`src/rtl/comb_decimator.sv`:
```
`default_nettype none
// +--------------------------------------------------------------------------+
// | comb_decimator                                                           |
// | Keeps every DECIM-th integrator sample and applies an M-delay comb with  |
// | a valid/ready output register. Define COMB_SAT_EN for saturating output. |
// | Revision: 1.0                                                            |
// +--------------------------------------------------------------------------+
module comb_decimator #(
  parameter int WIDTH = 22,
  parameter int DECIM = 8,
  parameter int DELAY = 2
) (
  input  logic             clk,
  input  logic             reset,
  input  logic [WIDTH-1:0] in_data,
  input  logic             in_valid,
  output logic [WIDTH-1:0] out_data,
  output logic             out_valid,
  input  logic             out_ready,
  output logic             overrun
);

  localparam int PH_W = (DECIM > 1) ? $clog2(DECIM) : 1;
  localparam int FILL_W = $clog2(DELAY + 1);
  localparam logic [PH_W-1:0] PH_LAST = PH_W'(DECIM - 1);
  localparam logic [FILL_W-1:0] FILL_FULL = FILL_W'(DELAY);

  logic [PH_W-1:0]   ph;
  logic [FILL_W-1:0] fill;
  logic [WIDTH-1:0]  dline [DELAY];
  logic              dec_event;
  logic              res_event;
  logic [WIDTH-1:0]  y;

  assign dec_event = in_valid && (ph == PH_LAST);
  assign res_event = dec_event && (fill == FILL_FULL);

`ifdef COMB_SAT_EN
  logic signed [WIDTH:0] diff;

  assign diff = $signed({in_data[WIDTH-1], in_data})
              - $signed({dline[DELAY-1][WIDTH-1], dline[DELAY-1]});

  // Sign bit disagreeing with the extra MSB means the true difference left the WIDTH range.
  always_comb begin
    y = diff[WIDTH-1:0];
    if (diff[WIDTH] != diff[WIDTH-1])
      y = diff[WIDTH] ? {1'b1, {(WIDTH-1){1'b0}}} : {1'b0, {(WIDTH-1){1'b1}}};
  end
`else
  // Modulo difference: cancels wrap-around of the upstream integrator.
  assign y = in_data - dline[DELAY-1];
`endif

  always_ff @(posedge clk) begin
    if (reset) begin
      ph        <= '0;
      fill      <= '0;
      for (int i = 0; i < DELAY; i++) dline[i] <= '0;
      out_data  <= '0;
      out_valid <= 1'b0;
      overrun   <= 1'b0;
    end else begin
      if (in_valid)
        ph <= (ph == PH_LAST) ? '0 : ph + PH_W'(1);

      if (dec_event) begin
        if (fill != FILL_FULL) fill <= fill + FILL_W'(1);
        dline[0] <= in_data;
        for (int i = 1; i < DELAY; i++) dline[i] <= dline[i-1];
      end

      // A result that finds the register occupied and not being consumed is dropped.
      if (res_event) begin
        if (!out_valid || out_ready) begin
          out_data  <= y;
          out_valid <= 1'b1;
        end else begin
          overrun <= 1'b1;
        end
      end else if (out_valid && out_ready) begin
        out_valid <= 1'b0;
      end
    end
  end

endmodule
`default_nettype wire

```
`config.mk`:
```
export PLATFORM = ihp-sg13g2
export DESIGN_NAME = comb_decimator
export DESIGN_NICKNAME = d
export VERILOG_FILES = /design/src/rtl/comb_decimator.sv
export SDC_FILE = /design/constraint.sdc
export NUM_CORES = 1
export LEC_CHECK = 0
export BUFFER_PORTS_ARGS = -buffer_cell sg13g2_buf_1
export CORE_ASPECT_RATIO = 0.5
export CORE_MARGIN = 22
export CORE_UTILIZATION = 60
export DETAILED_ROUTE_END_ITERATION = 10
export PLACE_DENSITY = 0.81
export SYNTH_ARGS = -nofsm -noshare
export SYNTH_HDL_FRONTEND = slang
export SYNTH_SLANG_ARGS = --single-unit
```
`constraint.sdc`:
```
create_clock -name clk -period 5.8 [get_ports clk]
set_input_delay 0.58 -clock clk [delete_from_list [all_inputs] [get_ports clk]]
set_output_delay 0.58 -clock clk [all_outputs]
set_load 0.02 [all_outputs]
```
==> impl_metrics.env, run 1 <==
export IMPL_status="finished with violations"
export IMPL_failed_checks="max-fanout violations"
export IMPL_antenna_cells=0
export IMPL_timing_final_hold_violations=0
export IMPL_critPathRequiredTime_ns=5.95
export IMPL_syn_avg_cell_area_um2=14.70
export IMPL_synth_seq_area_share=0.4762
export IMPL_criticalPathCategory="in -> reg"
export IMPL_worstRegToRegCells=11
export IMPL_clock_sinks=73
export IMPL_synth_seq_cells=73
export IMPL_synth_top_cells_by_area="sg13g2_dfrbpq_1, sg13g2_nand2_1, sg13g2_a21oi_1"
export IMPL_grt_setup_unrepaired="no"
export IMPL_worst_setup_hold_path_clk_slew_ns=0.03
export IMPL_drc_errors=0
export IMPL_cap_viol_max_count=0
export IMPL_fin_crit_ns=2.335
export IMPL_fmaxAchievable_mhz=428.2
export IMPL_die_width_um=202.2
export IMPL_hold_start="overrun$_SDFFE_PP0P_"
export IMPL_nNetsFinal=676
export IMPL_gate_count_after_technology_mapping=511
export IMPL_grt_start_max_net_pins=17
export IMPL_slew_violations=0
export IMPL_effective_utilization_at_floorplan=0.6290
export IMPL_cts_hold_buffers_added=0
export IMPL_synth_top_cell_area_share=0.4762
export IMPL_setup_reg_to_reg_worst_slack_ns=3.60
export IMPL_gr_usage_all_layers=0.07459
export IMPL_dpl_instance_area_um2=8332
export IMPL_min_path_type="reg -> reg"
export IMPL_clock_skew_final_ns=0.007221
export IMPL_timing_slew_headroom=0.8732
export IMPL_worst_slack_ns=3.465
export IMPL_power_clock_fraction=0.448
export IMPL_detail_route_first_pass_iterations=4
export IMPL_rows=20
export IMPL_layout_filler_cells=546
export IMPL_slowest_stage="sg13g2_a221oi_1"
export IMPL_timing_rr_start="dline[0][22]$_SDFFCE_PN0P_"
export IMPL_ctsRootBufferMaster="sg13g2_buf_8"
export IMPL_cts_buffer_count=17
export IMPL_dp_hpwl_um=10250
export IMPL_postRouteWirelength_um=13090
export IMPL_taps_inserted=0
export IMPL_worst_path_arrival_ns=2.49
export IMPL_netlist_area_um2=7510
export IMPL_grt_first_pass_wirelength_um=21930
export IMPL_routabilityCongestion=0.5119
export IMPL_placement_io_buffers=49
export IMPL_die_height_um=123.1
export IMPL_grt_antenna_before_repair=0
export IMPL_seq_power_share=0.522
export IMPL_core_area_um2=11940
export IMPL_timing_hold_worst_endpoint="overrun$_SDFFE_PP0P_"
export IMPL_cts_resized_gates=0
export IMPL_drv_fanout=1
export IMPL_irDropWorstVdd_uv=1406
export IMPL_path_delay_family="compound AO/OA/AOI/OAI gates"
export IMPL_post_place_cells=631
export IMPL_design_die_area_um2=24890
export IMPL_postCtsSetupBuffers=0
export IMPL_setup_violations_final=0
export IMPL_path_buf_inv=1
export IMPL_critical_path_startpoint_type="input pin"
export IMPL_tritoncts="built"
export IMPL_route_vias_total=3521
export IMPL_cts_buffer_depth=2
export IMPL_final_area_um2=9119
export IMPL_drt_first_iter_violations=181
export IMPL_power_density_cell_area_nw_per_um2=143.6
export IMPL_drive_gt1_frac=0.02748
export IMPL_final_period_utilization=0.4027
export IMPL_clock_tree_htree_level_count=4
export IMPL_cp_cell_sequence="buf_1 > nand2b_1 > a21o_1 > nor4_1 > nand3_1 > a22oi_1 > o21ai_1 > a221oi_1 > nor3_1 > o21ai_1 > mux2_1 > a221oi_1"
export IMPL_worstReg2RegEnd="out_data[21]$_SDFFE_PP0P_"
export IMPL_via_per_inst=5.376
export IMPL_power_switching_fraction=0.1502
export IMPL_crit_path_max_fanout=4
export IMPL_flow_area_growth_from_synthesis_pct=21.43
export IMPL_cp_end_kind="register"
export IMPL_combinationalPowerShare=0.030
export IMPL_power_switching_mw=0.1966
export IMPL_synth_cell_type_count=30
export IMPL_global_route_overflow=0
export IMPL_internal_power_mw=1.113
export IMPL_grt_pass1_vias=3647
export IMPL_post_drt_wl_per_cell_um=19.98
export IMPL_cp_max_stage_delay_ns=0.23
export IMPL_design_portCount=50
export IMPL_power_leakage_nw=222.2
export IMPL_ant_nets=0
export IMPL_detailedPlace_worstSlack_ns=3.233
export IMPL_hold_depth=2
export IMPL_synth_warning_count=1
export IMPL_post_layout_nonfiller_instances=655
export IMPL_clock_latency_ns=0.29
export IMPL_final_setup_tns_ns=0
export IMPL_synthDominantAreaCellType="sg13g2_dfrbpq_1"
export IMPL_timing_worst_slew_pin_value_ns=0.3179
==> routing by layer <==
| metal | share of wire | global-route usage | wire, µm | up-vias |
|---|---|---|---|---|
| Metal1 | - | - | - | 1960 |
| Metal5 | 0.00023 | 0 | 3 | - |
| Metal4 | 0.016 | 0 | 210 | 2 |
| Metal2 | 0.55 | 0.1884 | 7198 | 1518 |
| Metal3 | 0.43 | 0.1181 | 5672 | 41 |
==> flip-flops by register name (all words and copies together) (netlist names) <==
name / cells
out_data: 22
out_valid: 1
overrun: 1
ph: 3
dline: 44
fill: 2
==> cells in the final DEF, fill, tap and decap left out <==
cell | Yosys | final
sg13g2_buf_16 | 0 | 16
sg13g2_o21ai_1 | 25 | 25
sg13g2_nor4_1 | 4 | 4
sg13g2_or4_1 | 1 | 1
sg13g2_inv_1 | 18 | 25
sg13g2_nor2_1 | 34 | 34
sg13g2_and2_1 | 6 | 6
sg13g2_xnor2_1 | 26 | 26
sg13g2_nand3_1 | 6 | 6
sg13g2_nand2b_1 | 16 | 16
sg13g2_dfrbpq_1 | 73 | 73
sg13g2_buf_1 | 21 | 78
sg13g2_or2_1 | 5 | 5
sg13g2_nor2b_1 | 22 | 22
sg13g2_nand4_1 | 2 | 2
sg13g2_a21o_1 | 5 | 5
sg13g2_or3_1 | 2 | 2
sg13g2_a21oi_1 | 73 | 73
sg13g2_a22oi_1 | 1 | 1
sg13g2_nand3b_1 | 4 | 4
sg13g2_and3_1 | 2 | 2
sg13g2_xor2_1 | 8 | 8
sg13g2_mux2_1 | 2 | 2
sg13g2_buf_8 | 0 | 1
sg13g2_nand2_1 | 122 | 122
sg13g2_nor2b_2 | 1 | 1
sg13g2_nor3_1 | 14 | 14
sg13g2_a221oi_1 | 7 | 7
sg13g2_tiehi | 1 | 73
sg13g2_and4_1 | 1 | 1
==> power groups by stage <==
stage	Clock, mW	Sequential (mW)	Combinational, mW
2_1_floorplan	0	0.690	0.0255
3_3_place_gp	0	0.690	0.0370
3_5_place_dp	0	0.690	0.0377
4_1_cts	0.594	0.684	0.0379
5_1_grt	0.615	0.684	0.0442
6_report	0.586	0.684	0.0391
==> area by class of cell <==
cell class / instances / area, µm² / area share
clock buffers: 17 / 749.3 / 0.08217
inverters: 18 / 97.98 / 0.01074
multi-input cells: 389 / 3562 / 0.3906
tie cells: 73 / 529.8 / 0.05810
repair buffers: 78 / 566.1 / 0.06208
flip-flops and latches: 73 / 3576 / 0.3922
clock inverters: 7 / 38.10 / 0.004178
==> how the worst max path moves through the flow <==
| stage | start | to | cells after the start |
|---|---|---|---|
| after floorplan | in_data[5] | out_data[21]$_SDFFE_PP0P_ | 12 |
| after global placement | in_data[5] | out_data[21]$_SDFFE_PP0P_ | 12 |
| after detailed placement | in_data[5] | out_data[21]$_SDFFE_PP0P_ | 12 |
| after CTS | in_data[0] | out_data[21]$_SDFFE_PP0P_ | 12 |
| after global routing | in_data[5] | out_data[21]$_SDFFE_PP0P_ | 12 |
| final | in_data[5] | out_data[21]$_SDFFE_PP0P_ | 12 |
==> synth_stat cells <==
| cell | n |
|---|---|
| sg13g2_a21o_1 | 5 |
| sg13g2_a21oi_1 | 73 |
| sg13g2_a221oi_1 | 7 |
| sg13g2_a22oi_1 | 1 |
| sg13g2_and2_1 | 6 |
| sg13g2_and3_1 | 2 |
| sg13g2_and4_1 | 1 |
| sg13g2_buf_1 | 21 |
| sg13g2_buf_2 | 3 |
| sg13g2_buf_4 | 6 |
| sg13g2_dfrbpq_1 | 73 |
| sg13g2_inv_1 | 18 |
| sg13g2_mux2_1 | 2 |
| sg13g2_nand2_1 | 122 |
| sg13g2_nand2b_1 | 16 |
| sg13g2_nand3_1 | 6 |
| sg13g2_nand3b_1 | 4 |
| sg13g2_nand4_1 | 2 |
| sg13g2_nor2_1 | 34 |
| sg13g2_nor2b_1 | 22 |
| sg13g2_nor2b_2 | 1 |
| sg13g2_nor3_1 | 14 |
| sg13g2_nor4_1 | 4 |
| sg13g2_o21ai_1 | 25 |
| sg13g2_or2_1 | 5 |
| sg13g2_or3_1 | 2 |
| sg13g2_or4_1 | 1 |
| sg13g2_tiehi | 1 |
| sg13g2_xnor2_1 | 26 |
| sg13g2_xor2_1 | 8 |
==> per-stage QoR <==
step | hold WS [ns] | total power, mW | utilization
2_1_floorplan | 0.2732 | 0.7155 | -
3_3_place_gp | 0.2782 | 0.7271 | 0.6979
3_5_place_dp | 0.2773 | 0.7278 | 0.6979
4_1_cts | 0.2846 | 1.316 | 0.7638
5_1_grt | 0.3005 | 1.343 | 0.7638
6_report | 0.2897 | 1.309 | 0.7638
==> logic make-up after synthesis <==
logic type / after synthesis / synth area share
AOI/OAI and AO/OA: 111 / 0.1418
xor gates and xnor gates: 34 / 0.06572
buffers and inverters: 48 / 0.04856
DFF: 73 / 0.4762
muxes: 2 / 0.004832
other: 1 / 0.0009664
and+or+nand+nor: 242 / 0.2619
==> worst register-to-register path: stages, from the launching register on <==
cell and delay, ns:
sg13g2_dfrbpq_1 0.19, sg13g2_nor2b_2 0.17, sg13g2_a221oi_1 0.16, sg13g2_o21ai_1 0.21, sg13g2_nand3_1 0.21, sg13g2_a22oi_1 0.22
sg13g2_o21ai_1 0.11, sg13g2_a221oi_1 0.23, sg13g2_nor3_1 0.09, sg13g2_o21ai_1 0.15, sg13g2_mux2_1 0.20, sg13g2_a221oi_1 0.11
Power figures use the tool's default switching activity.
==> run 2, diff against run 1 <==
--- a/config.mk
+++ b/config.mk
@@ -8,9 +8,9 @@
 export BUFFER_PORTS_ARGS = -buffer_cell sg13g2_buf_1
 export CORE_ASPECT_RATIO = 0.5
 export CORE_MARGIN = 22
-export CORE_UTILIZATION = 60
+export CORE_UTILIZATION = 53
 export DETAILED_ROUTE_END_ITERATION = 10
-export PLACE_DENSITY = 0.81
+export PLACE_DENSITY = 0.76
 export SYNTH_ARGS = -nofsm -noshare
 export SYNTH_HDL_FRONTEND = slang
 export SYNTH_SLANG_ARGS = --single-unit
==> constraint.sdc (replaced) <==
create_clock -name clk -period 2.1 [get_ports clk]
set_input_delay 0.21 -clock clk [delete_from_list [all_inputs] [get_ports clk]]
set_output_delay 0.21 -clock clk [all_outputs]
set_load 0.02 [all_outputs]
==> run 2 against run 1 <==
  * The run still ends with max-fanout violations unresolved
  * Final cell count up 3.2%
  * Die area up 9.3%
  * First-iteration DRC count down 2.8%
  * Largest power group unchanged
==> impl_metrics.env, run 2 (same netlist as run 1, synthesis figures left out) <==
export IMPL_power_clock_fraction=0.449
export IMPL_final_cell_mix="sg13g2_nand2_1, sg13g2_buf_1, sg13g2_tiehi"
export IMPL_power_leakage_nw=334.3
export IMPL_worst_setup_hold_path_clk_slew_ns=0.03
export IMPL_grt_pass1_vias=3704
export IMPL_drc_errors=0
export IMPL_combinationalPowerShare=0.031
export IMPL_routabilityCongestion=0.4905
export IMPL_cp_cell_sequence="nor2b_1 > a221oi_1 > buf_2 > o21ai_1 > nand3_1 > buf_2 > a22oi_1 > o21ai_1 > a221oi_1 > nor3_1 > o21ai_1 > mux2_1 > a221oi_1"
export IMPL_die_width_um=212.3
export IMPL_final_period_utilization=0.9466
export IMPL_min_path_type="in -> reg"
export IMPL_final_core_util=0.6656
export IMPL_ctsRootBufferMaster="sg13g2_buf_8"
export IMPL_cts_buffer_depth=2
export IMPL_status="finished with violations"
export IMPL_cp_max_stage_delay_ns=0.24
export IMPL_cts_buffer_count=17
export IMPL_power_density_cell_area_nw_per_um2=390.2
export IMPL_detail_route_first_pass_iterations=4
export IMPL_timing_final_hold_violations=0
export IMPL_dp_hpwl_um=10460
export IMPL_final_common_cell="sg13g2_nand2_1"
export IMPL_design_power_total_mw=3.628
export IMPL_core_area_um2=13970
export IMPL_clock_sinks=73
export IMPL_setup_violations_final=0
export IMPL_design_die_area_um2=27220
export IMPL_largestRegisters="dline (44), out_data (22), ph (3)"
export IMPL_gr_usage_all_layers=0.07053
export IMPL_drt_first_iter_violations=176
export IMPL_route_vias_total=3609
export IMPL_power_switching_mw=0.5526
export IMPL_drv_fanout=1
export IMPL_critical_path_startpoint_type="register"
export IMPL_internal_power_mw=3.076
export IMPL_drive_gt1_frac=0.04290
export IMPL_slew_violations=0
export IMPL_die_height_um=128.2
export IMPL_grt_antenna_before_repair=0
export IMPL_timing_slew_headroom=0.8936
export IMPL_failed_checks="max-fanout violations"
export IMPL_nNetsFinal=697
export IMPL_effective_utilization_at_floorplan=0.5375
export IMPL_via_per_inst=5.339
export IMPL_rows=22
export IMPL_slowest_stage="sg13g2_a221oi_1"
export IMPL_clock_tree_htree_level_count=4
export IMPL_fin_crit_ns=1.988
export IMPL_cp_end_kind="register"
export IMPL_worst_path_arrival_ns=2.14
export IMPL_taps_inserted=0
export IMPL_grt_start_max_net_pins=17
export IMPL_layout_filler_cells=727
export IMPL_tritoncts="built"
export IMPL_global_route_overflow=0
export IMPL_timing_worst_slew_pin_value_ns=0.2667
export IMPL_clock_latency_ns=0.30
export IMPL_crit_path_max_fanout=4
export IMPL_postRouteWirelength_um=13420
export IMPL_design_portCount=50
export IMPL_seq_power_share=0.521
export IMPL_post_drt_wl_per_cell_um=19.85
export IMPL_largest_reg_flops=44
export IMPL_criticalPathCategory="reg -> reg"
export IMPL_cts_hold_buffers_added=0
export IMPL_clock_skew_final_ns=0.005449
export IMPL_worst_slack_ns=0.1122
export IMPL_flow_area_growth_from_synthesis_pct=23.82
export IMPL_placement_io_buffers=49
export IMPL_ant_nets=0
export IMPL_cap_viol_max_count=0
export IMPL_detailedPlace_worstSlack_ns=0.05892
export IMPL_power_switching_fraction=0.1523
export IMPL_irDropWorstVdd_uv=5598
export IMPL_fmaxAchievable_mhz=503.1
export IMPL_antenna_cells=0
export IMPL_registers_top_by_ff_count="dline"
export IMPL_critPathRequiredTime_ns=2.25
export IMPL_grt_first_pass_wirelength_um=21970
run 2: cell count changes in the layout (fill, tap and decap cells not counted), moves of 3 or more:
cell             change
sg13g2_buf_1        +18
sg13g2_dfrbpq_2      +3
sg13g2_buf_2         +3
sg13g2_dfrbpq_1      -3
run 2: path summary, 6_finish.rpt:
check | slack (ns) | from | depth (start not counted) | to
setup / recovery | 0.11 | dline[0][23]$_SDFFCE_PN0P_ | 13 | out_data[21]$_SDFFE_PP0P_
hold / removal | 0.11 | in_data[21] | 3 | dline[0][21]$_SDFFCE_PN0P_
setup reg to reg | 0.11 | dline[0][23]$_SDFFCE_PN0P_ | 13 | out_data[21]$_SDFFE_PP0P_
hold reg to reg | 0.29 | dline[0][18]$_SDFFCE_PN0P_ | 2 | dline[0][40]$_SDFFCE_PN0P_
run 2: routing by layer:
metal	routed length (µm)	vias up	track usage
Metal4	270	4	0
Metal5	23	-	0
Metal2	7183	1559	0.1782
Metal1	-	1995	-
Metal3	5944	51	0.1127
run 2: metrics by stage:
stage / cell area [µm²] / hold WS, ns / std cells / TNS [ns]
global route: 9299 / 0.1063 / 676 / -0.04922
CTS: 9201 / 0.1068 / 666 / 0
detailed placement: 8413 / 0.2831 / 642 / 0
finish: 9299 / 0.1121 / 676 / 0
global placement: 8413 / 0.2779 / 642 / 0
floorplan: 8032 / 0.2732 / 583 / 0
run 2: layout make-up:
class | count | area (µm²) | area share
sequential | 73 | 3582 | 0.3852
multi-input combinational | 389 | 3578 | 0.3848
clock buffer | 17 | 749.3 | 0.08059
timing repair buffer | 99 | 723.9 | 0.07785
tie | 73 | 529.8 | 0.05698
inverter | 18 | 97.98 | 0.01054
clock inverter | 7 | 38.10 | 0.004098
run 2: what timing repair did:
item / in CTS / in global routing
endpoints found under the hold margin: 0 / 0
endpoints found under the setup margin: 0 / 2
setup buffers: 0 / 10
gates resized for setup: 0 / 8
run 2: worst max-delay path, delay by kind of cell, from the launching register on:
| kind | cells | cell delay (ns) |
|---|---|---|
| buf+inv | 2 | 0.20 |
| compound gates | 7 | 0.89 |
| mux | 1 | 0.20 |
| flops | 1 | 0.21 |
| simple gates | 3 | 0.35 |
run 2: power groups by stage:
stage	Clock [mW]	Combinational [mW]	Sequential, mW
6_report	1.63	0.111	1.89
5_1_grt	1.72	0.126	1.89
4_1_cts	1.66	0.107	1.89
3_5_place_dp	0	0.106	1.91
3_3_place_gp	0	0.104	1.91
2_1_floorplan	0	0.0705	1.91
==> run 3, diff against run 2 <==
==> constraint.sdc (replaced) <==
create_clock -name clk -period 1.6 [get_ports clk]
set_input_delay 0.16 -clock clk [delete_from_list [all_inputs] [get_ports clk]]
set_output_delay 0.16 -clock clk [all_outputs]
set_load 0.02 [all_outputs]
==> run 3 against run 2 <==
  * The run ends with max-fanout violations, negative setup slack unresolved
  * Total power rose by 33%
  * Global-route usage rose by 1.4 points
  * Non-clock buffer count is 103 higher
  * Utilization grew 7.2 points
  * Count of clock-buffer cells in the layout unchanged
  * Largest power group unchanged
  * Flip-flop and latch count is the same
  * Sequential share of layout area fell by 3.8 points
  * Final cell count is 15% higher
  * Design area increased by 11%
  * Largest cell class is now multi-input gates
  * Critical path type unchanged
  * Combinational power up 68%
  * Worst setup slack worse by 0.49 ns
  * Sequential power increased by 31%
==> impl_metrics.env, run 3 (same netlist as run 1, synthesis figures left out) <==
export IMPL_fin_crit_ns=1.982
export IMPL_largest_reg_flops=44
export IMPL_tritoncts="built"
export IMPL_crit_path_max_fanout=4
export IMPL_clock_skew_final_ns=0.004161
export IMPL_irDropWorstVdd_uv=15280
export IMPL_route_vias_total=4193
export IMPL_cap_viol_max_count=0
export IMPL_cts_hold_buffers_added=0
export IMPL_cts_buffer_depth=2
export IMPL_die_width_um=212.3
export IMPL_setup_reg_to_reg_worst_slack_ns=-0.38
export IMPL_design_power_total_mw=4.813
export IMPL_worst_slack_ns=-0.3816
export IMPL_design_die_area_um2=27220
export IMPL_critPathLaunch="dline[0][23]$_SDFFCE_PN0P_"
export IMPL_postRouteWirelength_um=16380
export IMPL_timing_final_hold_violations=0
export IMPL_clock_tree_htree_level_count=4
export IMPL_post_place_cells=721
export IMPL_critical_path_startpoint_type="register"
export IMPL_grt_antenna_before_repair=0
export IMPL_drc_errors=0
export IMPL_power_density_cell_area_nw_per_um2=467.1
export IMPL_grt_start_max_net_pins=17
export IMPL_timing_rr_start="dline[0][23]$_SDFFCE_PN0P_"
export IMPL_timing_slew_headroom=0.9136
export IMPL_final_core_util=0.7375
export IMPL_setup_violations_final=14
export IMPL_rows=22
export IMPL_crit_end="out_data[13]$_SDFFE_PP0P_"
export IMPL_grt_pass1_vias=4239
export IMPL_design_portCount=50
export IMPL_worstRegToRegCells=13
export IMPL_gr_usage_all_layers=0.08492
export IMPL_ctsRootBufferMaster="sg13g2_buf_8"
export IMPL_post_drt_wl_per_cell_um=21.02
export IMPL_drt_first_iter_violations=208
export IMPL_drive_gt1_frac=0.1053
export IMPL_final_period_utilization=1.239
export IMPL_critPathRequiredTime_ns=1.77
export IMPL_detailedPlace_worstSlack_ns=-0.3545
export IMPL_cp_end_kind="register"
export IMPL_worstReg2RegEnd="out_data[13]$_SDFFE_PP0P_"
export IMPL_detail_route_first_pass_iterations=5
export IMPL_global_route_overflow=0
export IMPL_final_cell_mix="sg13g2_buf_1, sg13g2_nand2_1, sg13g2_tiehi"
export IMPL_clock_latency_ns=0.30
export IMPL_grt_setup_unrepaired="yes"
export IMPL_power_leakage_nw=292.8
export IMPL_slew_violations=0
export IMPL_worst_path_arrival_ns=2.15
export IMPL_taps_inserted=0
export IMPL_final_common_cell="sg13g2_buf_1"
export IMPL_status="finished with violations"
export IMPL_worst_setup_hold_path_clk_slew_ns=0.03
export IMPL_post_layout_nonfiller_instances=779
export IMPL_routabilityCongestion=0.4928
export IMPL_grt_first_pass_wirelength_um=26530
export IMPL_failed_checks="max-fanout violations, negative setup slack"
export IMPL_dp_hpwl_um=11400
export IMPL_via_per_inst=5.383
export IMPL_largestRegisters="dline (44), out_data (22), ph (3)"
export IMPL_cts_buffer_count=17
export IMPL_effective_utilization_at_floorplan=0.5375
export IMPL_registers_top_by_ff_count="dline"
export IMPL_timing_worst_slew_pin_value_ns=0.2168
export IMPL_flow_area_growth_from_synthesis_pct=37.21
export IMPL_criticalPathCategory="reg -> reg"
export IMPL_fmaxAchievable_mhz=504.6
export IMPL_clock_sinks=73
export IMPL_antenna_cells=0
export IMPL_fin_hold_ws_ns=0.05669
export IMPL_drv_fanout=1
export IMPL_placement_io_buffers=49
export IMPL_nNetsFinal=800
export IMPL_ant_nets=0
export IMPL_core_area_um2=13970
export IMPL_die_height_um=128.2
export IMPL_min_path_type="in -> reg"
[run 3: changes by cell type in the layout (fill, tap and decap cells not counted), sizes merged]
cell  change
buf     +103
[run 3: worst min path at each step]
stage,start,to,slack (ns),cells after the start
finish,in_data[21],dline[0][21]$_SDFFCE_PN0P_,0.06,3
global route,in_data[21],dline[0][21]$_SDFFCE_PN0P_,0.05,3
CTS,in_data[21],dline[0][21]$_SDFFCE_PN0P_,0.05,3
detailed placement,dline[0][12]$_SDFFCE_PN0P_,dline[0][34]$_SDFFCE_PN0P_,0.28,2
global placement,dline[0][18]$_SDFFCE_PN0P_,dline[0][40]$_SDFFCE_PN0P_,0.28,2
floorplan,in_data[0],dline[0][0]$_SDFFCE_PN0P_,0.27,2
[run 3: through the flow]
step	area, µm²	TNS [ns]
after floorplan	8052	-0.4793
after global placement	9025	-1.680
after detailed placement	9025	-2.255
after CTS	10200	-1.985
after global routing	10300	-4.838
final	10300	-2.935
[run 3: repair_timing]
item / in CTS / in global routing
pin swaps: 25 / 36
hold endpoints to repair: 0 / 0
resized for setup: 28 / 32
setup buffers: 61 / 11
setup endpoints to repair: 12 / 25
[run 3: area by class of cell]
cell class                      count  area (µm²)
Clock inverter                      7       38.10
Inverter                           18       97.98
Tie cell                           73       529.8
Timing Repair Buffer              202        1555
Multi-Input combinational cell    389        3752
Sequential cell                    73        3582
Fill cell                         626        3667
Clock buffer                       17       749.3
[run 3: power by group]
group,switching [mW],internal (mW),total (mW)
clock network,0.637,1.51,2.15
logic,0.114,0.0730,0.187
registers,0.00305,2.48,2.48
[run 3: critical path, cell delays in order (launching register included)]
cell and delay (ns):
sg13g2_dfrbpq_2 0.19, sg13g2_nand2b_2 0.12, sg13g2_a221oi_1 0.22, sg13g2_o21ai_1 0.16, sg13g2_and3_2 0.17, sg13g2_buf_8 0.09
sg13g2_o21ai_1 0.12, sg13g2_a221oi_1 0.11, sg13g2_buf_2 0.12, sg13g2_o21ai_1 0.09, sg13g2_a21o_1 0.14, sg13g2_xor2_1 0.17
sg13g2_nand2_2 0.09, sg13g2_a21oi_2 0.06
[run 3: layer usage]
metal / wire, µm / GRT usage / share of wire / vias to the layer above
Metal4: 965 / 0.005286 / 0.059 / 4
Metal2: 8847 / 0.2268 / 0.54 / 1854
Metal3: 6540 / 0.1227 / 0.40 / 128
Metal1: - / - / - / 2207
Metal5: 22 / 0 / 0.0013 / -
